[config.mk]
export PLATFORM = asap7
export DESIGN_NAME = sch_issue_ctl_flat
export DESIGN_NICKNAME = d
export VERILOG_FILES = /design/src/rtl/sch_issue_ctl_if.sv /design/src/rtl/sch_issue_ctl.sv /design/src/flat_wrapper.sv
export SDC_FILE = /design/constraint.sdc
export NUM_CORES = 1
export LEC_CHECK = 0
export ABC_AREA = 0
export BUFFER_PORTS_ARGS = -buffer_cell BUFx2_ASAP7_75t_R
export CAP_MARGIN = 10
export CORE_ASPECT_RATIO = 1.2
export CORE_MARGIN = 0.75
export CORE_UTILIZATION = 60
export CORNER = WC
export CTS_BUF_LIST = BUFx16f_ASAP7_75t_R
export CTS_CLUSTER_DIAMETER = 10
export CTS_CLUSTER_SIZE = 12
export DETAILED_ROUTE_END_ITERATION = 12
export PLACE_DENSITY = 0.81
export SETUP_SLACK_MARGIN = 2.0
export SYNTH_ARGS = -nofsm -noshare
export SYNTH_HDL_FRONTEND = slang
export SYNTH_SLANG_ARGS = --single-unit
[constraint.sdc]
# times in ps, capacitances in fF
create_clock -name clk -period 2110 [get_ports clk]
set_clock_uncertainty 20 [all_clocks]
set_input_delay 527.5 -clock clk [delete_from_list [all_inputs] [get_ports clk]]
set_output_delay 527.5 -clock clk [all_outputs]
set_load 1 [all_outputs]
[src/rtl/sch_issue_ctl_if.sv]
// Issue/hazard controller bus.
// Groups the decode-side instruction fields and the downstream controls into
// one bundle. The hazard-control results go back to the pipeline registers.
//   master : drives decode fields, ext_stall, alu_mispredict; receives controls
//   slave  : the controller; receives decode fields, drives stall/flush/issue
interface sch_issue_ctl_if;
    logic        dec_valid;
    logic        dec_uses_rs;
    logic [4:0]  dec_rs_addr;
    logic        dec_uses_rt;
    logic [4:0]  dec_rt_addr;
    logic        dec_uses_rw;
    logic [4:0]  dec_rw_addr;
    logic        dec_is_load;
    logic        ext_stall;
    logic        alu_mispredict;
    logic        up_stall;
    logic        up_flush;
    logic        sch_stall;
    logic        sch_flush;
    logic        issue;
    logic [31:0] busy_mask;

    modport master (
        output dec_valid, dec_uses_rs, dec_rs_addr, dec_uses_rt, dec_rt_addr,
               dec_uses_rw, dec_rw_addr, dec_is_load, ext_stall, alu_mispredict,
        input  up_stall, up_flush, sch_stall, sch_flush, issue, busy_mask
    );

    modport slave (
        input  dec_valid, dec_uses_rs, dec_rs_addr, dec_uses_rt, dec_rt_addr,
               dec_uses_rw, dec_rw_addr, dec_is_load, ext_stall, alu_mispredict,
        output up_stall, up_flush, sch_stall, sch_flush, issue, busy_mask
    );
endinterface

[src/rtl/sch_issue_ctl.sv]
// Issue/hazard controller for the scheduling stage.
// Keeps a per-register load-use countdown scoreboard and produces the stall /
// flush controls for the fetch/decode registers and the scheduling register.
// Ports:
//   clk    : clock
//   rst_n  : synchronous reset, active low (all outputs forced 0 while low)
//   bus    : sch_issue_ctl_if.slave (decode fields, ext_stall, alu_mispredict
//            in; up_stall, up_flush, sch_stall, sch_flush, issue, busy_mask out)
//
// Control priority (combinational):
//   state          | meaning
//   stall          | ext_stall: freeze everything, remember any mispredict
//   flush          | mispredict now or deferred: flush both registers
//   bubble         | load-use hazard: hold decode, insert bubble
//   issue          | decode instruction advances into scheduling register
module sch_issue_ctl #(
    parameter int LOAD_LAT = 2,
    parameter int CNT_W    = 2
) (
    input  logic           clk,
    input  logic           rst_n,
    sch_issue_ctl_if.slave bus
);

    localparam logic [CNT_W-1:0] LAT = CNT_W'(LOAD_LAT);

    logic [CNT_W-1:0] cnt_q [1:31];
    logic [CNT_W-1:0] cnt_d [1:31];
    logic             pend_flush_q, pend_flush_d;
    logic             sch_load_vld_q, sch_load_vld_d;
    logic [4:0]       sch_load_rw_q, sch_load_rw_d;

    logic [31:0] busy_vec;
    logic        haz;
    logic        flush_req;
    logic        flush_take;
    logic        issue_c;
    logic        load_set;

    always_comb begin
        busy_vec = '0;
        for (int r = 1; r < 32; r++) begin
            busy_vec[r] = (cnt_q[r] != '0);
        end
    end

    // busy_vec[0] is constant 0, so r0 never hazards.
    assign haz = bus.dec_valid &
                 ((bus.dec_uses_rs & busy_vec[bus.dec_rs_addr]) |
                  (bus.dec_uses_rt & busy_vec[bus.dec_rt_addr]));

    assign flush_req  = bus.alu_mispredict | pend_flush_q;
    assign flush_take = ~bus.ext_stall & flush_req;
    assign issue_c    = ~bus.ext_stall & ~flush_req & ~haz & bus.dec_valid;
    assign load_set   = issue_c & bus.dec_is_load & bus.dec_uses_rw &
                        (bus.dec_rw_addr != 5'd0);

    always_comb begin
        bus.up_stall  = 1'b0;
        bus.up_flush  = 1'b0;
        bus.sch_stall = 1'b0;
        bus.sch_flush = 1'b0;
        bus.issue     = 1'b0;
        bus.busy_mask = '0;
        if (rst_n) begin
            bus.busy_mask = busy_vec;
            if (bus.ext_stall) begin
                bus.up_stall  = 1'b1;
                bus.sch_stall = 1'b1;
            end else if (flush_req) begin
                bus.up_flush  = 1'b1;
                bus.sch_flush = 1'b1;
            end else if (haz) begin
                bus.up_stall  = 1'b1;
                bus.sch_flush = 1'b1;
            end else begin
                bus.issue = bus.dec_valid;
            end
        end
    end

    always_comb begin
        // A mispredict seen under stall is remembered until the first
        // advancing cycle, which is necessarily the flush cycle.
        pend_flush_d   = bus.ext_stall & (pend_flush_q | bus.alu_mispredict);
        sch_load_vld_d = sch_load_vld_q;
        sch_load_rw_d  = sch_load_rw_q;
        for (int r = 1; r < 32; r++) begin
            cnt_d[r] = cnt_q[r];
        end
        if (!bus.ext_stall) begin
            sch_load_vld_d = load_set;
            sch_load_rw_d  = bus.dec_rw_addr;
            for (int r = 1; r < 32; r++) begin
                if (load_set && bus.dec_rw_addr == 5'(r)) begin
                    cnt_d[r] = LAT;
                end else if (flush_take && sch_load_vld_q && sch_load_rw_q == 5'(r)) begin
                    // The flushed load never writes back; release its register.
                    cnt_d[r] = '0;
                end else if (cnt_q[r] != '0) begin
                    cnt_d[r] = cnt_q[r] - CNT_W'(1);
                end
            end
        end
    end

    always_ff @(posedge clk) begin
        if (!rst_n) begin
            pend_flush_q   <= 1'b0;
            sch_load_vld_q <= 1'b0;
            sch_load_rw_q  <= 5'd0;
            for (int r = 1; r < 32; r++) begin
                cnt_q[r] <= '0;
            end
        end else begin
            pend_flush_q   <= pend_flush_d;
            sch_load_vld_q <= sch_load_vld_d;
            sch_load_rw_q  <= sch_load_rw_d;
            for (int r = 1; r < 32; r++) begin
                cnt_q[r] <= cnt_d[r];
            end
        end
    end

endmodule
[src/flat_wrapper.sv]
// flat-port wrapper written by rule: the top's interface ports become plain ports
module sch_issue_ctl_flat 
#(
    parameter int LOAD_LAT = 2,
    parameter int CNT_W    = 2
)
  (clk, rst_n, bus_dec_valid, bus_dec_uses_rs, bus_dec_rs_addr, bus_dec_uses_rt, bus_dec_rt_addr, bus_dec_uses_rw, bus_dec_rw_addr, bus_dec_is_load, bus_ext_stall, bus_alu_mispredict, bus_up_stall, bus_up_flush, bus_sch_stall, bus_sch_flush, bus_issue, bus_busy_mask);
  sch_issue_ctl_if bus_i ();
  input  logic clk;
  input  logic rst_n;
  input wire logic [$bits(bus_i.dec_valid)-1:0] bus_dec_valid;
  input wire logic [$bits(bus_i.dec_uses_rs)-1:0] bus_dec_uses_rs;
  input wire logic [$bits(bus_i.dec_rs_addr)-1:0] bus_dec_rs_addr;
  input wire logic [$bits(bus_i.dec_uses_rt)-1:0] bus_dec_uses_rt;
  input wire logic [$bits(bus_i.dec_rt_addr)-1:0] bus_dec_rt_addr;
  input wire logic [$bits(bus_i.dec_uses_rw)-1:0] bus_dec_uses_rw;
  input wire logic [$bits(bus_i.dec_rw_addr)-1:0] bus_dec_rw_addr;
  input wire logic [$bits(bus_i.dec_is_load)-1:0] bus_dec_is_load;
  input wire logic [$bits(bus_i.ext_stall)-1:0] bus_ext_stall;
  input wire logic [$bits(bus_i.alu_mispredict)-1:0] bus_alu_mispredict;
  output wire logic [$bits(bus_i.up_stall)-1:0] bus_up_stall;
  output wire logic [$bits(bus_i.up_flush)-1:0] bus_up_flush;
  output wire logic [$bits(bus_i.sch_stall)-1:0] bus_sch_stall;
  output wire logic [$bits(bus_i.sch_flush)-1:0] bus_sch_flush;
  output wire logic [$bits(bus_i.issue)-1:0] bus_issue;
  output wire logic [$bits(bus_i.busy_mask)-1:0] bus_busy_mask;
  assign bus_i.dec_valid = bus_dec_valid;
  assign bus_i.dec_uses_rs = bus_dec_uses_rs;
  assign bus_i.dec_rs_addr = bus_dec_rs_addr;
  assign bus_i.dec_uses_rt = bus_dec_uses_rt;
  assign bus_i.dec_rt_addr = bus_dec_rt_addr;
  assign bus_i.dec_uses_rw = bus_dec_uses_rw;
  assign bus_i.dec_rw_addr = bus_dec_rw_addr;
  assign bus_i.dec_is_load = bus_dec_is_load;
  assign bus_i.ext_stall = bus_ext_stall;
  assign bus_i.alu_mispredict = bus_alu_mispredict;
  assign bus_up_stall = bus_i.up_stall;
  assign bus_up_flush = bus_i.up_flush;
  assign bus_sch_stall = bus_i.sch_stall;
  assign bus_sch_flush = bus_i.sch_flush;
  assign bus_issue = bus_i.issue;
  assign bus_busy_mask = bus_i.busy_mask;
  sch_issue_ctl #(.LOAD_LAT(LOAD_LAT), .CNT_W(CNT_W)) u_core (.clk(clk), .rst_n(rst_n), .bus(bus_i));
endmodule
[asap7_excerpts/config.mk]
# Excerpt of asap7/config.mk
# The design's config.mk overrides what is set with ?=.
export DONT_USE_CELLS          = *x1p*_ASAP7* *xp*_ASAP7*
export DONT_USE_CELLS          += SDF* ICG*
export PLACE_DENSITY ?= 0.60
export MIN_ROUTING_LAYER       ?= M2
export MIN_CLK_ROUTING_LAYER   ?= M4
export MAX_ROUTING_LAYER       ?= M7
[asap7_excerpts/tech.lef]
# Excerpt of asap7/lef/asap7_tech_1x_201209.lef
LAYER M2
  TYPE ROUTING ;
  DIRECTION HORIZONTAL ;
  WIDTH 0.018 ;
  PITCH 0.045 0.036 ;
END M2
LAYER M3
  TYPE ROUTING ;
  DIRECTION VERTICAL ;
  PITCH 0.036 ;
  WIDTH 0.018 ;
END M3
LAYER M4
  TYPE ROUTING ;
  DIRECTION HORIZONTAL ;
  PITCH 0.048 ;
  WIDTH 0.024 ;
END M4
LAYER M5
  TYPE ROUTING ;
  DIRECTION VERTICAL ;
  PITCH 0.048 ;
  WIDTH 0.024 ;
END M5
LAYER M6
  TYPE ROUTING ;
  DIRECTION HORIZONTAL ;
  PITCH 0.064 ;
  WIDTH 0.032 ;
END M6
LAYER M7
  TYPE ROUTING ;
  DIRECTION VERTICAL ;
  PITCH 0.064 ;
  WIDTH 0.032 ;
  TYPE ROUTING ;
  DIRECTION VERTICAL ;
END M7
# Excerpt of asap7/lef/asap7sc7p5t_28_R_1x_220121a.lef
SITE asap7sc7p5t
  CLASS CORE ;
  SIZE 0.054 BY 0.270 ;
END asap7sc7p5t
[asap7_excerpts/setRC.tcl]
# Excerpt of asap7/setRC.tcl
# Resistance in kohm and capacitance in fF, per um of wire. Final timing uses extracted values instead.
set_layer_rc -layer M2 -resistance 4.62311E-02 -capacitance 1.84542E-01
set_layer_rc -layer M3 -resistance 3.63251E-02 -capacitance 1.53955E-01
set_layer_rc -layer M4 -resistance 2.03083E-02 -capacitance 1.89434E-01
set_layer_rc -layer M5 -resistance 1.93005E-02 -capacitance 1.71593E-01
set_layer_rc -layer M6 -resistance 1.18619E-02 -capacitance 1.76146E-01
set_layer_rc -layer M7 -resistance 1.25311E-02 -capacitance 1.47030E-01
set_wire_rc -signal -resistance 3.23151E-02 -capacitance 1.73323E-01
set_wire_rc -clock -resistance 5.13971E-02 -capacitance 1.44549E-01
[asap7_excerpts/cells.lib]
/* Parts of the Liberty data used for synthesis and timing (excerpt, values as in the source).
   Cells: for some kinds of gate, the type with the most total area after synthesis of the first
   run. Some cells of the worst setup path after synthesis of the first run are included. Delay
   tables are given for some arcs of that path. Of an arc's conditions, only those that set its
   delay on the path are kept. All files have the units and conditions of the first. Other cells,
   attributes and tables are omitted. */
/* asap7/lib/NLDM/asap7sc7p5t_AO_RVT_SS_nldm_211120.lib.gz */
library (asap7sc7p5t_AO_RVT_SS_nldm_211120) {
  delay_model : table_lookup;
  capacitive_load_unit (1,ff);
  leakage_power_unit : "1pW";
  time_unit : "1ps";
  voltage_unit : "1V";
  nom_temperature : 100;
  nom_voltage : 0.63;
  operating_conditions (PVT_0P63V_100C) {
    process : 1;
    temperature : 100;
    voltage : 0.63;
  }
  lu_table_template (delay_template_7x7_x1) {
    variable_1 : input_net_transition;
    variable_2 : total_output_net_capacitance;
  }
  cell (AO21x1_ASAP7_75t_R) {
    area : 0.08748;
    leakage_power () {
      value : 1595.57;
    }
    pin (Y) {
      direction : output;
      function : "(A1 * A2) + (B)";
      max_capacitance : 46.08;
    }
    pin (A1) {
      direction : input;
      capacitance : 0.514506;
      rise_capacitance : 0.514506;
      fall_capacitance : 0.50706;
    }
    pin (A2) {
      direction : input;
      capacitance : 0.528252;
      rise_capacitance : 0.528014;
      fall_capacitance : 0.528252;
    }
    pin (B) {
      direction : input;
      capacitance : 0.529141;
      rise_capacitance : 0.525341;
      fall_capacitance : 0.529141;
    }
  }
  cell (AO33x2_ASAP7_75t_R) {
    area : 0.1458;
    pin (Y) {
      direction : output;
      function : "(A1 * A2 * A3) + (B1 * B2 * B3)";
      max_capacitance : 92.16;
      timing () {
        related_pin : "B1";
        timing_sense : positive_unate;
        timing_type : combinational;
        when : "(A1 * A2 * !A3 * B2 * B3)";
        cell_fall (delay_template_7x7_x1) {
          index_1 ("5, 10, 20, 40, 80, 160, 320");
          index_2 ("1.44, 2.88, 5.76, 11.52, 23.04, 46.08, 92.16");
          values ( \
            "57.7301, 64.2282, 74.4033, 91.1191, 120.765, 177.29, 289.152", \
            "58.9136, 65.3983, 75.5809, 92.2748, 121.949, 178.488, 290.346", \
            "61.5188, 67.987, 78.1932, 94.9035, 124.582, 181.12, 292.974", \
            "67.6805, 74.1846, 84.3661, 101.124, 130.892, 187.396, 299.249", \
            "80.0572, 86.5305, 96.6443, 113.414, 143.07, 199.607, 311.476", \
            "100.766, 107.606, 118.187, 135.176, 165.04, 221.359, 333.354", \
            "128.666, 136.208, 147.486, 165.254, 195.542, 252.328, 364.451" \
          );
        }
      }
    }
    pin (A1) {
      direction : input;
      capacitance : 0.457158;
      rise_capacitance : 0.454522;
      fall_capacitance : 0.457158;
    }
    pin (A2) {
      direction : input;
      capacitance : 0.395074;
      rise_capacitance : 0.395074;
      fall_capacitance : 0.392174;
    }
    pin (A3) {
      direction : input;
      capacitance : 0.428775;
      rise_capacitance : 0.428775;
      fall_capacitance : 0.424403;
    }
    pin (B1) {
      direction : input;
      capacitance : 0.49015;
      rise_capacitance : 0.49015;
      fall_capacitance : 0.490097;
    }
    pin (B2) {
      direction : input;
      capacitance : 0.432394;
      rise_capacitance : 0.432394;
      fall_capacitance : 0.427358;
    }
    pin (B3) {
      direction : input;
      capacitance : 0.453133;
      rise_capacitance : 0.453133;
      fall_capacitance : 0.447244;
    }
  }
}
/* asap7/lib/NLDM/asap7sc7p5t_INVBUF_RVT_SS_nldm_220122.lib.gz */
library (asap7sc7p5t_INVBUF_RVT_SS_nldm_211120) {
  cell (BUFx2_ASAP7_75t_R) {
    area : 0.0729;
    leakage_power () {
      value : 1885.9;
    }
    pin (Y) {
      direction : output;
      function : "A";
      max_capacitance : 92.16;
    }
    pin (A) {
      direction : input;
      capacitance : 0.5065;
      rise_capacitance : 0.5065;
      fall_capacitance : 0.506375;
    }
  }
}
/* asap7/lib/NLDM/asap7sc7p5t_OA_RVT_SS_nldm_211120.lib.gz */
library (asap7sc7p5t_OA_RVT_SS_nldm_211120) {
  cell (OAI22x1_ASAP7_75t_R) {
    area : 0.1458;
    leakage_power () {
      value : 2409.13;
    }
    pin (Y) {
      direction : output;
      function : "(!A1 * !A2) + (!B1 * !B2)";
      max_capacitance : 46.08;
    }
    pin (A1) {
      direction : input;
      capacitance : 0.986373;
      rise_capacitance : 0.978498;
      fall_capacitance : 0.986373;
    }
    pin (A2) {
      direction : input;
      capacitance : 1.12479;
      rise_capacitance : 1.12479;
      fall_capacitance : 1.12278;
    }
    pin (B1) {
      direction : input;
      capacitance : 0.900174;
      rise_capacitance : 0.900174;
      fall_capacitance : 0.897666;
    }
    pin (B2) {
      direction : input;
      capacitance : 1.03847;
      rise_capacitance : 1.03847;
      fall_capacitance : 1.02743;
    }
  }
}
/* asap7/lib/NLDM/asap7sc7p5t_SEQ_RVT_SS_nldm_220123.lib */
library (asap7sc7p5t_SEQ_RVT_SS_nldm_220123) {
  cell (DFFHQNx1_ASAP7_75t_R) {
    area : 0.2916;
    leakage_power () {
      value : 3148.24;
    }
    pin (QN) {
      direction : output;
      function : "IQN";
      max_capacitance : 46.08;
    }
    pin (CLK) {
      direction : input;
      capacitance : 0.446638;
      rise_capacitance : 0.446567;
      fall_capacitance : 0.446638;
    }
    pin (D) {
      direction : input;
      capacitance : 0.524726;
      rise_capacitance : 0.524726;
      fall_capacitance : 0.518657;
    }
    ff (IQN,IQNN) {
      clocked_on : "CLK";
      next_state : "!D";
    }
  }
}
/* asap7/lib/NLDM/asap7sc7p5t_SIMPLE_RVT_SS_nldm_211120.lib.gz */
library (asap7sc7p5t_SIMPLE_RVT_SS_nldm_211120) {
  lu_table_template (delay_template_7x7_x1) {
    variable_1 : input_net_transition;
    variable_2 : total_output_net_capacitance;
  }
  cell (AND2x2_ASAP7_75t_R) {
    area : 0.08748;
    leakage_power () {
      value : 2258.46;
    }
    pin (Y) {
      direction : output;
      function : "(A * B)";
      max_capacitance : 92.16;
    }
    pin (A) {
      direction : input;
      capacitance : 0.447496;
      rise_capacitance : 0.447496;
      fall_capacitance : 0.437154;
    }
    pin (B) {
      direction : input;
      capacitance : 0.490388;
      rise_capacitance : 0.489888;
      fall_capacitance : 0.490388;
    }
  }
  cell (AND3x1_ASAP7_75t_R) {
    area : 0.08748;
    pin (Y) {
      direction : output;
      function : "(A * B * C)";
      max_capacitance : 46.08;
      timing () {
        related_pin : "A";
        timing_sense : positive_unate;
        timing_type : combinational;
        cell_fall (delay_template_7x7_x1) {
          index_1 ("5, 10, 20, 40, 80, 160, 320");
          index_2 ("0.72, 1.44, 2.88, 5.76, 11.52, 23.04, 46.08");
          values ( \
            "20.3433, 24.3182, 31.5829, 45.6314, 73.5266, 129.198, 240.483", \
            "22.1466, 26.0418, 33.3103, 47.3759, 75.2738, 130.938, 242.223", \
            "25.5733, 29.5653, 36.8528, 50.918, 78.8124, 134.488, 245.773", \
            "31.5268, 35.6471, 42.928, 56.9762, 84.9954, 140.314, 251.56", \
            "39.0155, 43.3676, 50.9563, 65.2074, 92.8051, 148.729, 260.008", \
            "48.3919, 53.1003, 61.0556, 75.4453, 103.541, 159.415, 270.581", \
            "59.8164, 65.1734, 73.7563, 88.4899, 116.659, 172.32, 283.826" \
          );
        }
      }
    }
    pin (A) {
      direction : input;
      capacitance : 0.548668;
      rise_capacitance : 0.547046;
      fall_capacitance : 0.548668;
    }
    pin (B) {
      direction : input;
      capacitance : 0.511133;
      rise_capacitance : 0.511133;
      fall_capacitance : 0.501984;
    }
    pin (C) {
      direction : input;
      capacitance : 0.510343;
      rise_capacitance : 0.510343;
      fall_capacitance : 0.499426;
    }
  }
  cell (NOR2x1_ASAP7_75t_R) {
    area : 0.08748;
    pin (Y) {
      direction : output;
      function : "(!A * !B)";
      max_capacitance : 46.08;
      timing () {
        related_pin : "A";
        timing_sense : negative_unate;
        timing_type : combinational;
        cell_rise (delay_template_7x7_x1) {
          index_1 ("5, 10, 20, 40, 80, 160, 320");
          index_2 ("0.72, 1.44, 2.88, 5.76, 11.52, 23.04, 46.08");
          values ( \
            "13.9447, 18.5948, 27.7935, 46.1048, 82.6606, 155.765, 301.882", \
            "15.5768, 20.2614, 29.4979, 47.8339, 84.4189, 157.523, 303.64", \
            "18.4022, 23.1218, 32.4145, 50.7577, 87.365, 160.451, 306.575", \
            "22.2957, 27.9085, 37.6717, 56.067, 92.5607, 165.852, 312.005", \
            "26.8562, 33.9783, 45.6601, 66.0198, 102.768, 176.001, 321.897", \
            "31.4828, 40.9986, 56.349, 81.5461, 122.905, 196.282, 341.894", \
            "34.6355, 47.5962, 68.7047, 101.421, 152.659, 235.855, 382.04" \
          );
        }
      }
    }
    pin (A) {
      direction : input;
      capacitance : 0.940205;
      rise_capacitance : 0.913092;
      fall_capacitance : 0.940205;
    }
    pin (B) {
      direction : input;
      capacitance : 0.955654;
      rise_capacitance : 0.955654;
      fall_capacitance : 0.953931;
    }
  }
}
======== Word-level counts from Yosys, hierarchy flattened ========
Memories as Yosys holds them, arrays and structs flattened.
Cells that the tools add are included.
storage, ports and cells
  bits in registers ....................... 7
  RAM bits ................................ 62
  input port bits ......................... 24
  output and inout bits ................... 37
  memories kept ........................... 1
memory list
  memory        depth  bits a word  rd ports  clocked after Yosys merged registers in  write ports  line                 RTL
  u_core.cnt_q  31     2            31        0                                        31           sch_issue_ctl.sv:27  logic [CNT_W-1:0] cnt_q [1:31];
cells by class
  add/sub/neg operators ................... 31
  order comparisons ....................... 2
  eq/ne operators ......................... 62
  mux-type cells .......................... 148
  bitwise operators ....................... 47
  reductions and logical operators ........ 95
operators with widths
  cell                   number
  $mux W2                124
  $eq A5 B5 Y1 const B   32
  $eq A5 B4 Y1 const B   16
  $logic_and A1 B1 Y1    63
  $mux W62               1
  $reduce_bool A2 Y1     31
  $sub A2 B1 Y2 const B  31
  $eq A5 B3 Y1 const B   8
  $or A1 B1 Y1           33
  $mux W32               1
  $eq A5 B2 Y1 const B   4
  $mux W1                20
  $lt A5 B6 Y1 const B   2
  $and A1 B1 Y1          11
  $bmux W1 S5            2
  $eq A5 B1 Y1 const B   2
  $reduce_bool A5 Y1     1
  $not A1 Y1             3

======== Depth between registers and ports, before layout ========
Gate-level depths: netlist of the first run.
An unclocked memory read counts as a cell.
  word-level depth ........................ 17
  gate-level depth with buffers ........... 11

======== Worst setup path before layout of the first run ========
No wires, ideal clock.
  kind .................................... input to output
  from .................................... in bus_dec_rt_addr[1]
  to ...................................... out bus_sch_flush
  arrival time ............................ 928.5 ps
  required time ........................... 1562.5 ps
  slack ................................... 634.0 ps
  stages .................................. 10
  path buffers ............................ 3
  path through ............................ BUFx3 -> AO211x2 -> OA31x2 -> AO33x2 -> AO32x1 -> OR3x2 -> AND3x1 -> BUFx6f -> BUFx3 -> NOR2x1
between the ends
  cells in the longest elaborated chain, start to end .. 9
ends and longest elaborated chain
  what                           line                 RTL
  start: declaration             flat_wrapper.sv:15   input wire logic [$bits(bus_i.dec_rt_addr)-1:0] bus_dec_rt_addr;
  $bmux W1 S5                    sch_issue_ctl.sv:50  (bus.dec_uses_rt & busy_vec[bus.dec_rt_addr]));
  $mux W1 (implied by the code)  sch_issue_ctl.sv:50
  $and A1 B1 Y1                  sch_issue_ctl.sv:50
  $or A1 B1 Y1                   sch_issue_ctl.sv:49  ((bus.dec_uses_rs & busy_vec[bus.dec_rs_addr]) |
  $and A1 B1 Y1                  sch_issue_ctl.sv:48  assign haz = bus.dec_valid &
  $mux W1                        sch_issue_ctl.sv:73  end else if (haz) begin
  $mux W1                        sch_issue_ctl.sv:70  end else if (flush_req) begin
  $mux W1                        sch_issue_ctl.sv:67  if (bus.ext_stall) begin
  $mux W1                        sch_issue_ctl.sv:65  if (rst_n) begin
  end: declaration               flat_wrapper.sv:24   output wire logic [$bits(bus_i.sch_flush)-1:0] bus_sch_flush;
No other way between the ends. The select of a mux whose other input is x is not followed.

======== Worst setup path after layout of the first run ========
  from .................................... in bus_dec_rt_addr[0]
  to ...................................... out bus_issue
between the ends
  cells in the longest elaborated chain, start to end .. 9
ends and longest elaborated chain
  what                           line                 RTL
  $bmux W1 S5                    sch_issue_ctl.sv:50
  $mux W1 (implied by the code)  sch_issue_ctl.sv:50
  $and A1 B1 Y1                  sch_issue_ctl.sv:50
  $or A1 B1 Y1                   sch_issue_ctl.sv:49
  $and A1 B1 Y1                  sch_issue_ctl.sv:48
  $mux W1                        sch_issue_ctl.sv:73
  $mux W1                        sch_issue_ctl.sv:70
  $mux W1                        sch_issue_ctl.sv:67
  $mux W1                        sch_issue_ctl.sv:65
  end: declaration               flat_wrapper.sv:25   output wire logic [$bits(bus_i.issue)-1:0] bus_issue;
No other way between the ends. The select of a mux whose other input is x is not followed.

======== Cells and area after synthesis of the first run, for the excerpt's cell types ========
instances and area
  cell type         number  total area (sq um)
  DFFHQNx1          69      20.120
  AO21x1            51      4.461
  OAI22x1           26      3.791
  AND2x2            43      3.762
  BUFx2             50      3.645
  AND3x1            40      3.499
  NOR2x1            23      2.012
  AO33x2            2       0.292
  other types (25)  328     33.257
  all cells         632     74.839

======== Cell delays on the worst setup path before layout of the first run ========
No wires, ideal clock.
start of the path
  kind .................................... input to output
  arrival at the input port ............... 527.5 ps
arcs
  cell type  timing arc  transitions   slew at the input (ps)  load (fF)  cell delay (ps)
  BUFx3      A to Y      fall to fall  0.0                     5.54       31.8
  AO211x2    C to Y      fall to fall  25.8                    0.46       36.2
  OA31x2     B1 to Y     fall to fall  13.0                    0.49       39.1
  AO33x2     B1 to Y     fall to fall  15.8                    0.37       55.6
  AO32x1     B2 to Y     fall to fall  19.2                    0.55       45.6
  OR3x2      A to Y      fall to fall  17.0                    4.06       64.0
  AND3x1     A to Y      fall to fall  36.7                    1.12       32.8
  BUFx6f     A to Y      fall to fall  16.8                    5.84       31.1
  BUFx3      A to Y      fall to fall  17.2                    7.82       41.7
  NOR2x1     A to Y      fall to rise  33.0                    1.00       23.0
at the end point
  arrival time ............................ 928.5 ps
  required time ........................... 1562.5 ps
  slack ................................... 634.0 ps

==> metrics.yaml, run 1 <==
status: "finished clean"
gr-usage-m2_pct: 32.2
dr.first_iter.drc_count: 138
path_max_fanout: 22
vdd.ir_drop.worst_mv: 0.506
worstPathRequired_ps: 1563
grt_pass1_wl_um: 2830
fin_nets: 671
use_m3_pct: 28.7
fp.dieArea_um2: 161
routed_wl_um: 1850
max_slew_margin_pct: 20.3
synthCells: 632
cts_hold_buffers: 0
worstMarginPinSlew_ps: 255
cts-resized-gates: 0
start_util_pct: 60.7
cts_tree: "built"
cap_violations: 0
whs_ps: 66.2
ys_types: 33
grt-busiest-layer: "M2"
ioPinCount: 61
critPathKind: "in2out"
htree_levels: 3
drive_above_1_share_pct: 32.1
grt_max_degree: 41
vias_per_cell: 8.33
min_period_over_period_pct: 81.1
cts_sinks: 69
finalSetupViolCount: 0
wire_per_inst_um: 2.49
num_rows: 45
hold_violations: 0
io_buffers: 59
grt_use_total_pct: 13.8
fillers: 667
firstDrtPassIters: 4
synth_area_per_cell_um2: 0.118
dp_hpwl_um: 1370
insertion_delay_ps: 65
fp.coreArea_um2: 123
setup.worst_path.start: "bus_dec_rt_addr[0]"
place.gp.congestion: 0.576
clkTransAtPathRegs_ps: 15
clockBufferDepth: 2
cts-root-buf: "BUFx16f"
holdCritPathClass: "reg2reg"
r2r_start: "u_core.cnt_q[0][57]$_SDFFE_PN0P_"
total_leakage_power_uw: 1.07
ys_ff_latch: 69
syn_area_um2: 74.8
grt_pass1_vias: 5583
final_cell_mix: "69 x DFFHQNx1, 64 x BUFx2, 58 x INVx1, 51 x AO21x1, 43 x AND2x2"
drc: 0
die-height_um: 13.7
rsz0062_at_grt: "no"
use_m4_pct: 2.79
grt.overflow.total: 0
fin_util_pct: 65.5
arrival_ps: 1164
finalMaxSlewViolations: 0
vias: 6180
cts_setup_buffers: 0
mostFrequentLayoutCell: "DFFHQNx1"
area_growth_pct: 7.95
min_period_ps: 1712
cp-start-kind: "input port"
end_kind: "primary output"
synth_warnings: 2
finalSetupTns_ps: 0
hold_start: "u_core.cnt_q[0][29]$_SDFFE_PN0P_"
powerDensity_nw_per_um2: 991
die_x_um: 11.7
synth.net_count: 656
final_antenna_net_count: 0
diodes: 0
fmax_ghz: 0.584
cts_made_buffers: 9
synth-seq-area-share_pct: 26.9
-- area by class of cell --
cell class	instances	area, um^2	share of cell area, %
repair buffers	65	4.75	5.88
multi-input cells	440	47.1	58.3
inverters	61	2.74	3.39
clock inverters	7	0.510	0.632
well taps	90	2.62	3.25
tie cells	1	0.0437	0.0541
clock buffers	9	2.89	3.57
flip-flops and latches	69	20.1	24.9
-- registers in the layout, indices dropped and copies added, names as in the netlist --
| name | cells |
|---|---|
| u_core.cnt_q | 62 |
| u_core.pend_flush_q | 1 |
| u_core.sch_load_rw_q | 5 |
| u_core.sch_load_vld_q | 1 |
-- worst paths after layout --
path / to / slack [ps] / cells past startpoint
max: bus_issue / 398 / 10
min: u_core.cnt_q[0][29]$_SDFFE_PN0P_ / 66 / 1
max reg2reg: u_core.cnt_q[0][61]$_SDFFE_PN0P_ / 1378 / 9
min reg2reg: u_core.cnt_q[0][29]$_SDFFE_PN0P_ / 66 / 1
-- critical path, cell delays in order --
cell and delay [ps]:
BUFx2 77, AO211x2 71, OA31x2 40, AO33x2 41
AO32x1 35, OR3x2 40, AND3x1 119, BUFx2 112
AND3x2 66, BUFx2 31
-- report_power, final --
part | internal (uW) | switching (uW) | total [uW]
sequential | 31.0 | 0.205 | 31.4
combinational | 3.52 | 6.38 | 10.7
clock | 23.8 | 14.1 | 38.0
total | 58.3 | 20.7 | 80.0
-- logic make-up (layout without fill, tap and decap cells) --
logic type	Yosys count	in the layout	synth area share, %
DFF	69	69	26.9
AOI/OAI and AO/OA	209	209	33.3
buffers and inverters	122	142	10.1
and+or+nand+nor	231	231	29.7
other	1	1	0.0584
-- routing by layer --
metal  wire length (um)  share of wire (%)
M4                  232                 13
M7                    0                  0
M3                  942                 51
M6                    0                  0
M2                  640                 35
M5                   32                1.7
-- Yosys cell counts --
master    instances  area (um^2)
DFFHQNx1         69         20.1
INVx1            59         2.58
AO21x1           51         4.46
BUFx2            50         3.65
AND2x2           43         3.76
AND3x1           40         3.50
OA21x2           37         3.78
AND4x1           32         3.27
AOI21x1          30         3.50
OR3x1            28         2.45
NAND2x1          26         2.27
OAI22x1          26         3.79
NOR2x1           23         2.01
OA211x2          19         2.22
NAND3x1          17         2.73
OAI21x1          15         1.75
AOI211x1          8         1.40
BUFx3             7        0.612
OR2x2             7        0.612
AO211x2           6         1.40
OR4x1             6        0.612
AND5x1            5        0.583
AO32x1            5        0.583
BUFx6f            4        0.583
OA31x2            4        0.875
OA33x2            4        0.583
AO22x1            2        0.262
AO33x2            2        0.292
INVx3             2        0.146
OR3x2             2        0.204
AND3x2            1        0.102
OR5x1             1        0.117
TIELOx1           1       0.0437
-- through the flow --
step | instances | cell area (um^2) | total power (uW) | worst slack, ps
after CTS | 742 | 80.8 | 79.9 | 406
after global routing | 742 | 80.8 | 81.3 | 381
after detailed placement | 726 | 77.4 | 42.7 | 409
after global placement | 726 | 77.4 | 42.5 | 423
final | 742 | 80.8 | 80.0 | 398
after floorplan | 632 | 74.8 | 41.5 | 634
Power figures use the tool's default switching activity.
==> run 2: changes to the inputs <==
Clock period 2110 ps to 1745 ps, I/O delays scaled along.
==> run 2 against run 1 <==
Effect of this change: sequential share of layout area decreased by 0.22 points; sequential power is 21% higher; clock power increased by 43%; register-to-register slack got worse by 370 ps; core utilization up 0.58 points; wire length up 0.32%; critical path depth is 1 lower; die area did not move; non-clock buffer count stayed put; worst hold slack improved by 0.69 ps; critical path type unchanged; largest cell class unchanged.
==> metrics.yaml, run 2 (synthesis gave the netlist of run 1 again) <==
min_path_cells: 1
cp_common_cell: "BUFx2"
cts_made_buffers: 9
drc: 0
grt_max_degree: 41
dp_hpwl_um: 1370
hold_violations: 0
critPathKind: "in2out"
arrival_ps: 978
min_period_ps: 1434
whs_ps: 66.9
total_leakage_power_uw: 1.09
p_sw_share_pct: 24.0
place.gp.congestion: 0.573
pwr-share-seq_pct: 36.0
fp.coreArea_um2: 123
cts_setup_buffers: 0
finalMaxSlewViolations: 0
wire_per_inst_um: 2.50
fillers: 627
max_stage_delay_ps: 124
num_rows: 45
min_period_over_period_pct: 82.2
fin_nets: 671
cp_cell_sequence: "BUFx2, AO211x2, OA31x2, AO33x2, AO32x1, OR3x2, AND3x1, AND3x2, BUFx2"
status: "finished clean"
combPwrFrac_pct: 12.2
worstPathRequired_ps: 1289
clkPwrFrac_pct: 51.8
hold-path-endpoint: "u_core.cnt_q[0][16]$_SDFFE_PN0P_"
cp-start-kind: "input port"
holdCritPathClass: "reg2reg"
r2r_start: "u_core.cnt_q[0][57]$_SDFFE_PN0P_"
grt_pass1_wl_um: 2850
cts_tree: "built"
hold_start: "u_core.cnt_q[0][16]$_SDFFE_PN0P_"
vias_per_cell: 8.31
largest-register: "u_core.cnt_q"
path_max_fanout: 22
final_antenna_net_count: 0
max_slew_margin_pct: 17.1
fin_util_pct: 66.1
p_switching_uw: 25.2
insertion_delay_ps: 66
ioPinCount: 61
worstMarginPinSlew_ps: 265
vdd.ir_drop.worst_mv: 0.653
cts-root-buf: "BUFx16f"
routed_wl_um: 1850
fp.dieArea_um2: 161
finalSetupTns_ps: 0
powerDensity_nw_per_um2: 1290
r2r_cells: 9
cts_sinks: 69
grt_pass1_vias: 5512
die-height_um: 13.7
r2r-end: "u_core.cnt_q[0][47]$_SDFFE_PN0P_"
start_util_pct: 60.7
mostFrequentLayoutCell: "DFFHQNx1"
p_int_uw: 78.9
cts-resized-gates: 0
area_growth_pct: 8.90
dr.first_iter.drc_count: 145
diodes: 0
finalSetupViolCount: 0
io_buffers: 59
top_regs: "u_core.cnt_q (62), u_core.sch_load_rw_q (5)"
largest_reg_flops: 62
die_x_um: 11.7
grt_use_total_pct: 14.0
final_cell_mix: "69 x DFFHQNx1, 63 x BUFx2, 58 x INVx1, 51 x AO21x1, 43 x AND2x2"
drive_above_1_share_pct: 32.1
fmax_ghz: 0.697
cap_violations: 0
htree_levels: 3
grt.overflow.total: 0
clockBufferDepth: 2
clkTransAtPathRegs_ps: 15
end_kind: "primary output"
cts_hold_buffers: 0
cp_slowest_cell: "AND3x1"
vias: 6163
regToRegSetupSlack_ps: 1005
rsz0062_at_grt: "no"
firstDrtPassIters: 4
==> run 2: area by class of cell <==
| cell class | instances | area [um^2] | area share [%] |
|---|---|---|---|
| clock inverters | 4 | 0.248 | 0.304 |
| inverters | 61 | 2.74 | 3.36 |
| tie cells | 1 | 0.0437 | 0.0537 |
| well taps | 90 | 2.62 | 3.22 |
| clock buffers | 12 | 3.85 | 4.72 |
| repair buffers | 65 | 4.77 | 5.85 |
| multi-input cells | 440 | 47.1 | 57.8 |
| flip-flops and latches | 69 | 20.1 | 24.7 |
==> run 2: metrics by stage <==
step / setup slack [ps] / total power [uW] / area [um^2] / instances
3_3_place_gp: 331 / 51.3 / 77.4 / 726
4_1_cts: 319 / 105 / 81.5 / 742
3_5_place_dp: 324 / 51.4 / 77.4 / 726
6_report: 311 / 105 / 81.5 / 742
2_1_floorplan: 452 / 50.0 / 74.8 / 632
5_1_grt: 300 / 107 / 81.5 / 742
==> run 2: worst max-delay path: cells and delay by family <==
kind                   cells  cell delay, ps
AO/OA/AOI/OAI              4             186
buffers and inverters      2             107
AND/OR/NAND/NOR            3             241
==> run 2: how the worst max path moves through the flow <==
| stage | startpoint | endpoint | slack, ps |
|---|---|---|---|
| global route | bus_dec_rs_addr[0] | bus_issue | 300 |
| global placement | bus_dec_rs_addr[0] | bus_issue | 331 |
| CTS | bus_dec_rs_addr[0] | bus_issue | 319 |
| floorplan | bus_dec_rt_addr[1] | bus_sch_flush | 452 |
| detailed placement | bus_dec_rs_addr[0] | bus_issue | 324 |
| finish | bus_dec_rt_addr[0] | bus_issue | 311 |
==> run 2: power by group through the flow <==
stage	clock network, uW	registers [uW]	logic [uW]
floorplan	0	38.8	11.2
global placement	0	38.8	12.5
detailed placement	0	38.8	12.6
CTS	54.3	37.9	12.7
global route	55.5	37.9	13.3
finish	54.5	37.9	12.9
==> run 2: per-layer routing <==
| layer | up-vias | wire length (um) | global-route usage, % |
|---|---|---|---|
| M1 | 2289 | - | - |
| M2 | 3336 | 634 | 32.2 |
| M3 | 498 | 946 | 28.5 |
| M4 | 40 | 238 | 4.05 |
| M5 | 0 | 33 | 2.92 |
| M6 | 0 | 0 | 0 |
| M7 | - | 0 | 0 |
==> run 3: changes to the inputs <==
Settings changed: CORE_UTILIZATION 60 to 54, PLACE_DENSITY 0.81 to 0.77.
Clock period 1745 ps to 1310 ps, I/O delays scaled along.
==> run 3 against run 2 <==
Effect of this change: clock-buffer cell count is 3 lower; critical path depth is 1 higher; final area is 0.52% lower; setup slack worse by 160 ps; core utilization is 6.3 points lower; sequential power is 33% higher; first-iteration DRC count is 19% higher; die area is 9.8% higher; total power is 24% higher; critical endpoint is now bus_up_stall.
==> metrics.yaml, run 3 (synthesis gave the netlist of run 1 again) <==
status: "finished clean"
end_kind: "primary output"
grt_use_total_pct: 12.8
fin_util_pct: 59.8
place.gp.congestion: 0.575
r2r_cells: 9
crit_family: "compound AO/OA/AOI/OAI gates"
p_int_uw: 94.6
fin_area_um2: 81.1
grt_max_degree: 41
cp_common_cell: "BUFx2"
finalSetupViolCount: 0
cp-endpoint: "bus_up_stall"
dp_cells: 731
setup_slack_ps: 149
io_buffers: 59
fp.coreArea_um2: 136
cp.depth: 10
die-height_um: 14.4
critPathKind: "in2out"
vias_per_cell: 8.29
largest-register: "u_core.cnt_q"
die_x_um: 12.2
instances_no_fill: 747
holdCritPathClass: "reg2reg"
setup.worst_path.start: "bus_dec_rt_addr[0]"
final_antenna_net_count: 0
fin_nets: 672
p_switching_uw: 35.0
top_regs: "u_core.cnt_q (62), u_core.sch_load_rw_q (5)"
p_sw_share_pct: 26.8
powerDensity_nw_per_um2: 1610
area_growth_pct: 8.34
regToRegSetupSlack_ps: 667
cts_tree: "built"
dr.first_iter.drc_count: 172
worstPathRequired_ps: 963
cts_setup_buffers: 0
total_leakage_power_uw: 1.07
fillers: 707
cts-root-buf: "BUFx16f"
grt_pass1_wl_um: 2860
wire_per_inst_um: 2.54
pre_cts_ws_ps: 159
drc: 0
arrival_ps: 813
use_m3_pct: 27.1
fmax_ghz: 0.862
min_period_over_period_pct: 88.6
finalMaxSlewViolations: 0
cts-resized-gates: 0
routed_wl_um: 1890
final_cell_mix: "69 x DFFHQNx1, 65 x BUFx2, 58 x INVx1, 51 x AO21x1, 43 x AND2x2"
drive_above_1_share_pct: 32.2
cts_hold_buffers: 0
grt-busiest-layer: "M2"
vdd.ir_drop.worst_mv: 0.745
start_util_pct: 55.2
clockBufferDepth: 2
cp_slowest_cell: "BUFx2"
use_m4_pct: 1.84
ioPinCount: 61
fp.dieArea_um2: 176
grt_pass1_vias: 5530
clkTransAtPathRegs_ps: 15
insertion_delay_ps: 66
combPwrFrac_pct: 13.1
num_rows: 47
grt.overflow.total: 0
hold_violations: 0
r2r_start: "u_core.cnt_q[0][57]$_SDFFE_PN0P_"
cp-start-kind: "input port"
dpl_cell_area_um2: 77.6
cts_made_buffers: 9
path_max_fanout: 22
rsz0062_at_grt: "no"
cts_sinks: 69
finalSetupTns_ps: 0
min_period_ps: 1161
firstDrtPassIters: 4
largest_reg_flops: 62
worst-path-buf-inv: 3
clkPwrFrac_pct: 48.4
max_stage_delay_ps: 78
vias: 6190
pwr-share-seq_pct: 38.5
cp_cell_sequence: "BUFx2, INVx3, AO211x2, AO33x2, AO32x1, OR3x2, NAND2x1, AO21x1, AND2x2, BUFx2"
dp_hpwl_um: 1380
diodes: 0
cap_violations: 0
r2r-end: "u_core.cnt_q[0][47]$_SDFFE_PN0P_"
max_slew_margin_pct: 15.8
worstMarginPinSlew_ps: 269
gr-usage-m2_pct: 29.6
htree_levels: 3
mostFrequentLayoutCell: "DFFHQNx1"
-- run 3: power groups by stage --
| stage | Sequential [uW] | Combinational, uW | Clock (uW) |
|---|---|---|---|
| 2_1_floorplan | 51.6 | 14.7 | 0 |
| 3_3_place_gp | 51.6 | 16.6 | 0 |
| 3_5_place_dp | 51.6 | 16.8 | 0 |
| 4_1_cts | 50.4 | 16.8 | 63.1 |
| 5_1_grt | 50.3 | 17.6 | 64.9 |
| 6_report | 50.4 | 17.1 | 63.2 |
-- run 3: worst min-delay path by stage --
| stage | slack (ps) | depth (start not counted) | from | endpoint |
|---|---|---|---|---|
| after global placement | 64 | 1 | u_core.cnt_q[0][29]$_SDFFE_PN0P_ | u_core.cnt_q[0][29]$_SDFFE_PN0P_ |
| after CTS | 64 | 1 | u_core.cnt_q[0][29]$_SDFFE_PN0P_ | u_core.cnt_q[0][29]$_SDFFE_PN0P_ |
| after floorplan | 61 | 1 | u_core.cnt_q[0][29]$_SDFFE_PN0P_ | u_core.cnt_q[0][29]$_SDFFE_PN0P_ |
| after global routing | 68 | 1 | u_core.cnt_q[0][29]$_SDFFE_PN0P_ | u_core.cnt_q[0][29]$_SDFFE_PN0P_ |
| final | 65 | 1 | u_core.cnt_q[0][29]$_SDFFE_PN0P_ | u_core.cnt_q[0][29]$_SDFFE_PN0P_ |
| after detailed placement | 64 | 1 | u_core.cnt_q[0][29]$_SDFFE_PN0P_ | u_core.cnt_q[0][29]$_SDFFE_PN0P_ |
-- run 3: area by class of cell --
cell class              count  area (um^2)  share of cell area, %
well taps                  94         2.74                   3.38
flip-flops and latches     69         20.1                   24.8
clock buffers               9         2.89                   3.56
repair buffers             66         4.83                   5.95
clock inverters             7        0.612                  0.755
multi-input cells         440         47.1                   58.1
inverters                  61         2.74                   3.38
tie cells                   1       0.0437                 0.0539
-- run 3: metal layers --
| layer | up-vias | routed length, um | share of wire (%) |
|---|---|---|---|
| M7 | - | 0 | 0 |
| M6 | 0 | 2 | 0.11 |
| M5 | 2 | 48 | 2.5 |
| M4 | 50 | 213 | 11 |
| M3 | 506 | 966 | 51 |
| M2 | 3341 | 664 | 35 |
| M1 | 2291 | - | - |
-- run 3: through the flow --
step	hold WS, ps	total power [uW]
floorplan	60.7	66.3
global placement	63.8	68.2
CTS	64.1	130
finish	65.2	131
global route	68.0	133
detailed placement	63.8	68.4
